**src/rtl/cpu_types_pkg.sv**
```systemverilog
// Shared CPU-side types for the memory dump engine and Intel-HEX helpers.
// Holds the dump FSM encoding and the record constants.
package cpu_types_pkg;

    typedef logic [31:0] word_t;

    typedef enum logic [2:0] {
        IDLE,
        REQ,
        EMIT,
        EOF,
        DONE
    } dump_state_t;

    localparam logic [7:0] IHEX_DATA_LEN   = 8'h04;
    localparam logic [7:0] IHEX_EOF_CHKSUM = 8'hFF;

    typedef struct packed {
        logic [15:0] index;
        word_t       data;
        logic [7:0]  chksum;
    } ihex_rec_t;

endpackage

```
**src/rtl/ihex_checksum.sv**
```systemverilog
// Intel-HEX checksum of a 4-byte data record at a 16-bit word index.
// Two's complement of the byte sum, record type 00.
module ihex_checksum
    import cpu_types_pkg::*;
(
    input  logic [15:0] index,
    input  word_t       data,
    output logic [7:0]  chksum
);

    logic [10:0] sum;

    always_comb begin
        sum = 11'(IHEX_DATA_LEN)
            + 11'(index[15:8])
            + 11'(index[7:0])
            + 11'(data[31:24])
            + 11'(data[23:16])
            + 11'(data[15:8])
            + 11'(data[7:0]);
        chksum = 8'(11'h100 - sum);
    end

endmodule

```
**src/rtl/mem_dump_engine.sv**
```systemverilog
// Walks memory through the caches_if data port and streams every
// (non-zero) word as an Intel-HEX data record, then one EOF record.
module mem_dump_engine
    import cpu_types_pkg::*;
#(
    parameter int WORDS     = 16384,
    parameter bit SKIP_ZERO = 1'b1
) (
    input  logic        CLK,
    input  logic        nRST,
    input  logic        start,
    output logic        busy,
    output logic        done,
    output logic        dREN,
    output logic        dWEN,
    output word_t       daddr,
    output word_t       dstore,
    input  logic        dwait,
    input  word_t       dload,
    output logic        rec_valid,
    input  logic        rec_ready,
    output logic        rec_last,
    output logic [15:0] rec_index,
    output word_t       rec_data,
    output logic [7:0]  rec_chksum
);

    localparam logic [15:0] LAST_IDX = 16'(WORDS - 1);

    localparam ihex_rec_t EOF_REC = '{
        index:  16'h0000,
        data:   32'h0000_0000,
        chksum: IHEX_EOF_CHKSUM
    };

    dump_state_t state_q, state_d;
    logic [15:0] idx_q, idx_d;
    ihex_rec_t   rec_q, rec_d;
    logic [7:0]  ck;
    logic        last_word;

    ihex_checksum u_ck (
        .index  (idx_q),
        .data   (dload),
        .chksum (ck)
    );

    assign last_word = (idx_q == LAST_IDX);

    always_ff @(posedge CLK or negedge nRST) begin
        if (!nRST) begin
            state_q <= IDLE;
            idx_q   <= '0;
            rec_q   <= '0;
        end else begin
            state_q <= state_d;
            idx_q   <= idx_d;
            rec_q   <= rec_d;
        end
    end

    always_comb begin
        state_d = state_q;
        idx_d   = idx_q;
        rec_d   = rec_q;
        unique case (state_q)
            IDLE: begin
                if (start) begin
                    state_d = REQ;
                    idx_d   = '0;
                end
            end
            REQ: begin
                if (!dwait) begin
                    if (SKIP_ZERO && (dload == '0)) begin
                        if (last_word) begin
                            state_d = EOF;
                            rec_d   = EOF_REC;
                        end else begin
                            idx_d = idx_q + 16'd1;
                        end
                    end else begin
                        state_d      = EMIT;
                        rec_d.index  = idx_q;
                        rec_d.data   = dload;
                        rec_d.chksum = ck;
                    end
                end
            end
            EMIT: begin
                if (rec_ready) begin
                    if (last_word) begin
                        state_d = EOF;
                        rec_d   = EOF_REC;
                    end else begin
                        state_d = REQ;
                        idx_d   = idx_q + 16'd1;
                    end
                end
            end
            EOF: begin
                if (rec_ready) begin
                    state_d = DONE;
                end
            end
            DONE: begin
                state_d = IDLE;
            end
            default: begin
                state_d = IDLE;
            end
        endcase
    end

    // All outputs decode straight from registered state.
    assign dREN       = (state_q == REQ);
    assign dWEN       = 1'b0;
    assign dstore     = '0;
    assign daddr      = dREN ? {14'b0, idx_q, 2'b00} : '0;
    assign rec_valid  = (state_q == EMIT) || (state_q == EOF);
    assign rec_last   = (state_q == EOF);
    assign rec_index  = rec_q.index;
    assign rec_data   = rec_q.data;
    assign rec_chksum = rec_q.chksum;
    assign busy       = (state_q == REQ) || (state_q == EMIT)
                     || (state_q == EOF);
    assign done       = (state_q == DONE);

endmodule

```
**config.mk**
```make
export PLATFORM = asap7
export DESIGN_NAME = mem_dump_engine
export DESIGN_NICKNAME = d
export VERILOG_FILES = /design/src/rtl/cpu_types_pkg.sv /design/src/rtl/ihex_checksum.sv /design/src/rtl/mem_dump_engine.sv
export SDC_FILE = /design/constraint.sdc
export NUM_CORES = 1
export LEC_CHECK = 0
export BUFFER_PORTS_ARGS = -buffer_cell BUFx2_ASAP7_75t_R
export CAP_MARGIN = 30
export CORE_ASPECT_RATIO = 0.75
export CORE_UTILIZATION = 30
export CORNER = TC
export CTS_CLUSTER_SIZE = 40
export DETAILED_ROUTE_END_ITERATION = 7
export PLACE_DENSITY = 0.49
export SLEW_MARGIN = 20
export SYNTH_ARGS = -nofsm -noshare
export SYNTH_HDL_FRONTEND = slang
export SYNTH_SLANG_ARGS = --single-unit
```
**constraint.sdc**
```tcl
# times in ps, capacitances in fF
create_clock -name CLK -period 1740 [get_ports CLK]
set_clock_uncertainty 15 [all_clocks]
set_input_delay 174 -clock CLK [delete_from_list [all_inputs] [get_ports CLK]]
set_output_delay 174 -clock CLK [all_outputs]
set_load 10 [all_outputs]
```
==> results of run 1 <==
==> power by group <==
part	leakage (nW)	total (W)	internal (W)	switching (W)
sequential	12.0	0.0000739	0.0000656	0.00000830
combinational	37.2	0.000233	0.0000782	0.000155
clock	2.06	0.0000340	0.0000145	0.0000196
total	51.2	0.000341	0.000158	0.000183
==> routing by layer <==
metal,vias up,global-route usage,routed length [microns]
M4,98,0.03623,242
M7,-,0,0
M1,1864,-,-
M2,3139,0.1962,810
M3,495,0.1256,779
M6,0,0,0
M5,0,0.02610,97
==> worst paths after layout <==
kind	from	to	slack (ps)	cells after the start
max reg2reg	idx_q[0]	rec_chksum[7]	1117	13
max in group asynchronous	nRST	rec_data[15]	1528	3
min	rec_chksum[3]	rec_chksum[3]	43	1
min reg2reg	rec_chksum[3]	rec_chksum[3]	43	1
min in group asynchronous	nRST	rec_index[9]	105	2
max	dload[1]	rec_chksum[7]	1117	13
==> cell usage after synthesis <==
| cell | n | area [sq um] |
|---|---|---|
| AOI21x1 | 2 | 0.2333 |
| AND2x4 | 1 | 0.1458 |
| DFFASRHQNx1 | 75 | 28.43 |
| AO32x2 | 4 | 0.5249 |
| OAI22x1 | 12 | 1.750 |
| MAJx2 | 4 | 0.5249 |
| FAx1 | 27 | 5.511 |
| BUFx12f | 1 | 0.2624 |
| AND2x2 | 7 | 0.6124 |
| AO221x1 | 5 | 0.7290 |
| XNOR2x2 | 19 | 3.047 |
| OAI21x1 | 3 | 0.3499 |
| TIEHIx1 | 1 | 0.04374 |
| AO32x1 | 46 | 5.365 |
| AO21x1 | 11 | 0.9623 |
| BUFx6f | 5 | 0.7290 |
| OR4x2 | 1 | 0.1166 |
| AOI211x1 | 2 | 0.3499 |
| NOR3x1 | 3 | 0.4811 |
| OR4x1 | 6 | 0.6124 |
| AND3x1 | 29 | 2.537 |
| NAND2x1 | 17 | 1.487 |
| AOI22x1 | 7 | 1.021 |
| NOR2x2 | 1 | 0.1458 |
| BUFx3 | 3 | 0.2624 |
| OR3x1 | 10 | 0.8748 |
| OR5x1 | 6 | 0.6998 |
| INVx1 | 106 | 4.636 |
| OR2x2 | 5 | 0.4374 |
| OA21x2 | 8 | 0.8165 |
| OA22x2 | 2 | 0.2916 |
| OA211x2 | 5 | 0.5832 |
| TIELOx1 | 1 | 0.04374 |
| AO22x1 | 2 | 0.2624 |
| AND5x1 | 2 | 0.2333 |
| AND4x1 | 2 | 0.2041 |
| NOR2x1 | 4 | 0.3499 |
| BUFx2 | 69 | 5.030 |
==> layout make-up <==
type	instances	area [sq um]
Clock inverter	5	0.4374
Multi-Input combinational cell	253	31.26
Sequential cell	75	28.43
Tap cell	96	2.799
Clock buffer	11	1.268
Inverter	106	4.636
Fill cell	1155	145.5
Tie cell	124	5.424
Timing Repair Buffer	118	9.142
==> sequential cells by signal (all words and copies together), names as in the netlist <==
name	count
idx_q	16
rec_chksum	8
rec_index	16
state_q	3
rec_data	32
==> placed cells by master (no fill, tap or decap), types with 12 or more instances in the layout <==
cell and count:
INVx1 106, DFFASRHQNx1 75, OAI22x1 12, XNOR2x2 19, AND3x1 29, TIEHIx1 75
TIELOx1 49, BUFx2 113, FAx1 27, NAND2x1 17, AO32x1 46
==> cell families after synthesis <==
family	after synthesis	synth area share
AOI/OAI and AO/OA	109	0.1873
and+or+nand+nor	94	0.1264
buffers and inverters	184	0.1545
other	2	0.001237
DFF	75	0.4021
adders and majority gates	31	0.08538
xor gates and xnor gates	19	0.04310
==> worst max-delay path, stage by stage <==
cell and delay, ps:
BUFx2 21, FAx1 63, FAx1 51, INVx1 22, FAx1 84, NOR3x1 46
FAx1 40, INVx1 18, MAJx2 34, AO221x1 32, NAND2x1 15, XNOR2x2 36
AOI22x1 14
==> stage by stage <==
stage	util	instances	hold slack, ps	setup WS (ps)	instance area, sq um
final	0.3644	788	43.19	1117	83.40
after global placement	0.3542	770	44.19	1053	81.05
after global routing	0.3644	788	44.05	1093	83.40
after CTS	0.3644	788	43.06	1116	83.40
after floorplan	-	636	40.11	1095	76.03
after detailed placement	0.3570	772	42.70	1048	81.69
==> run summary, run 1 <==
==========================================================================================
Portion of the clock cycle consumed by the worst path in the final layout           0.3583
Synth cell types                                                                        38
Number of global-route vias before repair                                             4939
Reported leakage power                                                            51.21 nW
Clock latency at the later pin of the worst-skew pair                                66 ps
Area growth from synthesis to layout                                                17.96%
Share of layout cells above drive strength 1                                        0.2760
Number of standard cells after synthesis                                               514
Initial DRC count                                                                      141
Largest net degree at the start of global routing                                       54
Die Span X                                                                    19.73 microns
Area of the mapped netlist                                                     70.70 sq um
H-tree depth reported by CTS                                                             3
Number of cell rows                                                                     48
Avg Cell Area, Syn                                                            0.1375 sq um
Via count normalized by instance count                                               7.102
Vertical extent of the die                                                    15.30 microns
Number of iterations in the first detailed-routing pass                                  3
Congestion Overflow GR                                                                   0
Maximum fanout count along the critical path                                             4
Gates resized, CTS repair                                                                0
Routability Congestion                                                              0.5547
Average wire length per cell after detail routing                             2.449 microns
Warning count from the yosys run                                                         1
Clock Tree Root                                                                      BUFx4
Outcome                                                                       finished, final reports clean
Worst rel slew slack                                                                0.4576
CP Data Arrival Time                                                                653 ps
Post-CTS repair timing setup buffer count                                                0
Initial Utilization                                                                 0.3089
Element type at the critical path start                                          input pin
Maximum capacitance violations                                                           0
Post-Route Setup TNS                                                                  0 ps
Aggregate routed wire length                                                  1930 microns
Quantity of I/O buffers inserted on ports                                              113
Antenna-violating nets left                                                              0
Number of vias in the routed layout                                                   5596
HPWL reported at the end of detailed placement                                1505 microns
Final setup violation count                                                              0
Required @ worst endpoint                                                          1769 ps
Placeable core region                                                          228.8 sq um
Clock edge transition at the registers on the reported setup and hold paths          24 ps
Diode count                                                                              0
Setup repair after global routing missed its margin                                  false
Flop and latch count out of synthesis                                                   75
Worst Path Class, Setup                                                       input pin to flip-flop
Slew at the pin closest to its max-slew limit                                     173.6 ps
Hold Crit Class                                                               flip-flop to flip-flop
Total number of nets in the final design                                               751
Final worst path period need                                                      623.4 ps
Final Hold Violating Endpoints                                                           0
Hold buffer count at CTS                                                                 0
Maximum buffer depth of the clock tree                                                   2
Residual DRC                                                                             0
First-pass GRT wire length                                                    2849 microns
Total Power                                                                    0.0003409 W
Clock tree from TritonCTS                                                            built
Overall Global Routing Usage                                                       0.07745
Portion of the post-synthesis area used by sequential elements                      0.4021
Setup crit end kind                                                              flip-flop
Areal power density over the cells                                            4087 nW/um^2
Number of ports placed on the die boundary                                             163
Total count of max-transition violations in the final report                             0
Clock sink total                                                                        75
Peak ir drop on the vdd network                                                0.0008239 V
Area enclosed by the die boundary                                              301.7 sq um
Total CTS buffers                                                                        9
Max Freq                                                                          1604 MHz
==========================================================================================
No activity file was read; power rests on OpenSTA's default activity.
==> run 2, diff against run 1 <==
ABC_AREA = 1   (was default)
clock period = 610 ps   (was 1740 ps; I/O delays follow)
==> run summary, run 2 <==
==========================================================================================
Flop and latch count out of synthesis                                                   75
Final setup violation count                                                              0
Sequential fraction of design power                                                  0.220
Element type at the critical path start                                          flip-flop
Post-CTS repair timing setup buffer count                                                0
Most frequent cells after synthesis                                           INVx1, DFFASRHQNx1, BUFx2
Biggest area contributors in the synthesized netlist                          DFFASRHQNx1, AO22x1, FAx1
CP Cell Sequence                                                              INVx3 -> FAx1 -> INVx1 -> FAx1 -> FAx1 -> INVx1 -> FAx1 -> OA211x2 -> NOR2x1 -> NAND2x1 -> AO22x1 -> NAND2x1 -> AND2x2 -> OA21x2 -> AOI21x1
Cells on worst reg2reg path                                                             15
Worst Path Class, Setup                                                       flip-flop to flip-flop
Sw Pwr                                                                         0.0005310 W
Reported leakage power                                                            57.92 nW
Number of ports placed on the die boundary                                             163
Placeable core region                                                          247.1 sq um
Most frequently used flop master after synthesis                               DFFASRHQNx1
Final worst path period need                                                      574.9 ps
CP Data Arrival Time                                                                609 ps
Number of iterations in the first detailed-routing pass                                  3
Maximum capacitance violations                                                           0
Clock sink total                                                                        75
Routability Congestion                                                              0.5617
Number of placed instances, taps included                                              825
Clock edge transition at the registers on the reported setup and hold paths          26 ps
Quantity of I/O buffers inserted on ports                                              113
Post-synth top area cell                                                       DFFASRHQNx1
Highest-count cells in the layout ignoring fill and taps                      BUFx2, INVx1, DFFASRHQNx1, TIEHIx1, AO22x1
Largest net degree at the start of global routing                                       57
Warning count from the yosys run                                                         1
Cell with the largest stage delay on the worst path                                   FAx1
Vertical extent of the die                                                    15.76 microns
First-pass GRT wire length                                                    2804 microns
Area of the mapped netlist                                                     75.79 sq um
H-tree depth reported by CTS                                                             3
Area enclosed by the die boundary                                              320.8 sq um
Initial DRC count                                                                      120
Maximum fanout count along the critical path                                             6
Count leader, synth                                                                  INVx1
Clock latency at the later pin of the worst-skew pair                                67 ps
Via count normalized by instance count                                               6.179
Number of standard cells after synthesis                                               548
Setup crit end kind                                                              flip-flop
HPWL reported at the end of detailed placement                                1451 microns
Final instance area                                                            90.76 sq um
Die Span X                                                                    20.35 microns
Cell area after placement                                                      87.99 sq um
Most numerous cell on the critical path                                               FAx1
Area growth from synthesis to layout                                                19.76%
Final Hold Violating Endpoints                                                           0
Comb pwr share                                                                       0.677
PnR worst setup slack                                                             35.12 ps
Number of vias in the routed layout                                                   5271
Diode count                                                                              0
Antenna-violating nets left                                                              0
Initial Utilization                                                                 0.3067
Peak ir drop on the vdd network                                                 0.002303 V
Clock share of power                                                                 0.103
Share of flip-flops with an asynchronous set or reset                                1.000
Slew at the pin closest to its max-slew limit                                     189.4 ps
Hold Crit Class                                                               input pin to asynchronous set/reset pin
Post-Route Setup TNS                                                                  0 ps
Required @ worst endpoint                                                           644 ps
Average wire length per cell after detail routing                             2.155 microns
Residual DRC                                                                             0
Worst-case hold slack                                                             1.996 ps
CP peak stage delay                                                                  85 ps
Total number of nets in the final design                                               812
Congestion Overflow GR                                                                   0
Clock tree from TritonCTS                                                            built
Number of standard cells in the layout, taps in and fillers out                        853
Clock Tree Root                                                                      BUFx4
Total CTS buffers                                                                        9
Worst setup timing slack at the placement stage                                   19.27 ps
Setup repair after global routing missed its margin                                  false
Total count of max-transition violations in the final report                             0
Share of Yosys cell area claimed by the top area cell type                          0.3751
Max Freq                                                                          1740 MHz
Areal power density over the cells                                            10500 nW/um^2
Avg Cell Area, Syn                                                            0.1383 sq um
Number of flip-flops under the largest register name                                    32
Gates resized, CTS repair                                                                0
Worst rel slew slack                                                                0.4081
Number of global-route vias before repair                                             5065
Proportion of total power due to net switching                                      0.5571
Maximum buffer depth of the clock tree                                                   2
Aggregate routed wire length                                                  1838 microns
Number of cell rows                                                                     50
Portion of the clock cycle consumed by the worst path in the final layout           0.9424
Overall Global Routing Usage                                                       0.07067
Portion of the post-synthesis area used by sequential elements                      0.3751
Outcome                                                                       finished, final reports clean
P_int                                                                          0.0004220 W
Share of layout cells above drive strength 1                                        0.3161
Synth cell types                                                                        37
Commonest non-fill, non-tap cell in the layout                                       BUFx2
==========================================================================================
## run 2: cell type report
type | instances | area (sq um)
clock buffer | 10 | 1.123
clock inverter | 6 | 0.7727
fill | 1256 | 156.4
inverter | 113 | 5.132
multi-input combinational | 287 | 36.60
sequential | 75 | 28.43
tap | 100 | 2.916
tie | 124 | 5.424
timing repair buffer | 138 | 10.37
## run 2: power groups by stage
stage          registers [W]  logic (W)  clock network (W)
2_1_floorplan       0.000210   0.000567                  0
3_3_place_gp        0.000214   0.000642                  0
3_5_place_dp        0.000214   0.000647                  0
4_1_cts             0.000210   0.000649           0.000102
5_1_grt             0.000212   0.000674           0.000106
6_report            0.000209   0.000645          0.0000983
## run 2: worst paths after layout
kind | from | to | slack [ps]
hold reg to reg | rec_chksum[1] | rec_chksum[1] | 41
setup / recovery | idx_q[2] | rec_chksum[7] | 35
max in group asynchronous | nRST | state_q[2] | 448
min in group CLK | dload[4] | rec_data[4] | 5
hold / removal | nRST | rec_data[25] | 2
setup reg to reg | idx_q[2] | rec_chksum[7] | 35
## run 2: worst max-delay path: cells and delay by family (launching register included)
kind / cells / cell delay [ps]
flops: 1 / 75
fa+ha+maj: 4 / 238
compound gates: 4 / 95
buf+inv: 3 / 76
simple gates: 4 / 58
## run 2: timing repair
action	in CTS	in global routing
endpoints found under the hold margin	2	10
hold buffers	2	10
setup endpoints to repair	0	1
## run 2: cells by family after synthesis
group	share of synthesized area
simple gates	0.2145
flops	0.3751
fa+ha+maj	0.07272
compound gates	0.1449
xor+xnor	0.05079
other cells	0.001154
buf+inv	0.1408
## run 2: through the flow
stage / power [W] / utilization
floorplan: 0.0007767 / -
global placement: 0.0008560 / 0.3555
detailed placement: 0.0008609 / 0.3560
CTS: 0.0009600 / 0.3643
global route: 0.0009922 / 0.3673
finish: 0.0009530 / 0.3673
## run 2: metal layers
| layer | global-route usage | wire length [microns] |
|---|---|---|
| M2 | 0.1728 | 776 |
| M3 | 0.1280 | 822 |
| M4 | 0.02485 | 150 |
| M5 | 0.02219 | 89 |
| M6 | 0 | 0 |
| M7 | 0 | 0 |
==> run 3, diff against run 2 <==
clock period = 690 ps   (was 610 ps; I/O delays follow)
==> run summary, run 3 (synthesized netlist as in run 2, its figures left out) <==
==========================================================================================
Initial DRC count                                                                      125
Cells on worst reg2reg path                                                             15
Total CTS buffers                                                                        9
Vertical extent of the die                                                    15.76 microns
Peak ir drop on the vdd network                                                 0.002745 V
Clock Tree Root                                                                      BUFx4
Total Power                                                                    0.0008410 W
Hold Crit Class                                                               input pin to asynchronous set/reset pin
Reg2Reg Capture Point                                                         rec_chksum[7]
Largest net degree at the start of global routing                                       57
Clock tree from TritonCTS                                                            built
Aggregate routed wire length                                                  1856 microns
Congestion Overflow GR                                                                   0
Slew at the pin closest to its max-slew limit                                     189.7 ps
Number of global-route vias before repair                                             4969
Worst R2R Setup Slack                                                               100 ps
Reported leakage power                                                            56.91 nW
Commonest non-fill, non-tap cell in the layout                                       BUFx2
Setup repair after global routing missed its margin                                  false
HPWL reported at the end of detailed placement                                1474 microns
Gates resized, CTS repair                                                                0
Area growth from synthesis to layout                                                18.41%
Number of cell rows                                                                     50
Routability Congestion                                                              0.5604
CP Data Arrival Time                                                                623 ps
Number of iterations in the first detailed-routing pass                                  4
Number of ports placed on the die boundary                                             163
Worst setup path endpoint                                                     rec_chksum[7]
Number of flip-flops under the largest register name                                    32
Total number of nets in the final design                                               796
Final worst path period need                                                      590.3 ps
Setup crit end kind                                                              flip-flop
Reg2Reg Launch Point                                                             idx_q[11]
Post-Route Setup TNS                                                                  0 ps
Clock edge transition at the registers on the reported setup and hold paths          25 ps
Number of standard cells in the layout, taps in and fillers out                        837
Final setup violation count                                                              0
Number of vias in the routed layout                                                   5338
Worst rel slew slack                                                                0.4073
Maximum capacitance violations                                                           0
Launching element of the worst setup path                                        idx_q[11]
Average wire length per cell after detail routing                             2.217 microns
Die Span X                                                                    20.35 microns
Post-CTS repair timing setup buffer count                                                0
Outcome                                                                       finished, final reports clean
Initial Utilization                                                                 0.3067
Antenna-violating nets left                                                              0
Total count of max-transition violations in the final report                             0
Clock sink total                                                                        75
Max Freq                                                                          1694 MHz
Final Hold Violating Endpoints                                                           0
Required @ worst endpoint                                                           723 ps
Placeable core region                                                          247.1 sq um
Via count normalized by instance count                                               6.378
Clock latency at the later pin of the worst-skew pair                                66 ps
PnR worst setup slack                                                             99.66 ps
Quantity of I/O buffers inserted on ports                                              113
Share of layout cells above drive strength 1                                        0.3012
H-tree depth reported by CTS                                                             3
Final instance area                                                            89.74 sq um
Maximum fanout count along the critical path                                             6
Number of fillers in the final layout                                                 1228
Highest-count cells in the layout ignoring fill and taps                      BUFx2, INVx1, DFFASRHQNx1, TIEHIx1, AO22x1
Maximum buffer depth of the clock tree                                                   2
Number of placed instances, taps included                                              821
Element type at the critical path start                                          flip-flop
Cell area after placement                                                      88.11 sq um
First-pass GRT wire length                                                    2803 microns
Diode count                                                                              0
Areal power density over the cells                                            9371 nW/um^2
Portion of the clock cycle consumed by the worst path in the final layout           0.8556
Residual DRC                                                                             0
Area enclosed by the die boundary                                              320.8 sq um
Worst Path Class, Setup                                                       flip-flop to flip-flop
Worst setup timing slack at the placement stage                                   100.4 ps
Hold buffer count at CTS                                                                 0
Overall Global Routing Usage                                                       0.07114
==========================================================================================
==> run 3: cell types whose count changed in the layout (fill, tap and decap cells not counted), sizes merged <==
cell	change
BUF	-15
CKINVDC	-1
==> run 3: worst max-delay path, stage by stage, from the launching register on <==
cell	delay, ps
DFFASRHQNx1	81
INVx2	35
FAx1	76
FAx1	83
FAx1	81
INVx1	29
NOR2x1	18
INVx1	12
OA211x2	28
NOR2x1	15
NAND2x1	13
AO22x1	26
NAND2x1	10
AND2x2	20
OA21x2	19
AOI21x1	11
==> run 3: final cells by class <==
cell class                 count  area, sq um  share of cell area
sequential                    75        28.43              0.3168
multi-input combinational    287        36.60              0.4078
tie                          124        5.424             0.06044
tap                          100        2.916             0.03249
clock buffer                  11        1.196             0.01332
timing repair buffer         122        9.608              0.1071
inverter                     113        5.132             0.05719
clock inverter                 5       0.4374            0.004874
==> run 3: routing by layer <==
| metal | GRT usage | up-vias | routed length (microns) |
|---|---|---|---|
| M3 | 0.1269 | 371 | 803 |
| M2 | 0.1734 | 3009 | 781 |
| M5 | 0.01858 | 0 | 86 |
| M4 | 0.03170 | 105 | 185 |
| M7 | 0 | - | 0 |
| M1 | - | 1853 | - |
| M6 | 0 | 0 | 0 |
==> run 3: per-stage QoR <==
| stage | hold slack [ps] | util |
|---|---|---|
| after floorplan | 32.84 | - |
| after detailed placement | 43.41 | 0.3565 |
| after global routing | 5.684 | 0.3631 |
| after CTS | 8.523 | 0.3631 |
| after global placement | 43.01 | 0.3527 |
| final | 6.926 | 0.3631 |
==> run 3: how the worst min path moves through the flow <==
| stage | startpoint | endpoint | slack, ps | cells after the start |
|---|---|---|---|---|
| floorplan | nRST | idx_q[0] | 33 | 0 |
| global placement | rec_chksum[5] | rec_chksum[5] | 43 | 1 |
| detailed placement | rec_chksum[2] | rec_chksum[2] | 43 | 1 |
| CTS | nRST | rec_data[25] | 9 | 2 |
| global route | nRST | rec_data[25] | 6 | 2 |
| finish | nRST | rec_data[25] | 7 | 2 |
==> run 3: power breakdown <==
part | leakage (nW) | internal (W) | switching [W]
clock | 1.96 | 0.0000346 | 0.0000499
combinational | 43.0 | 0.000172 | 0.000397
sequential | 12.0 | 0.000166 | 0.0000208
total | 56.9 | 0.000373 | 0.000468
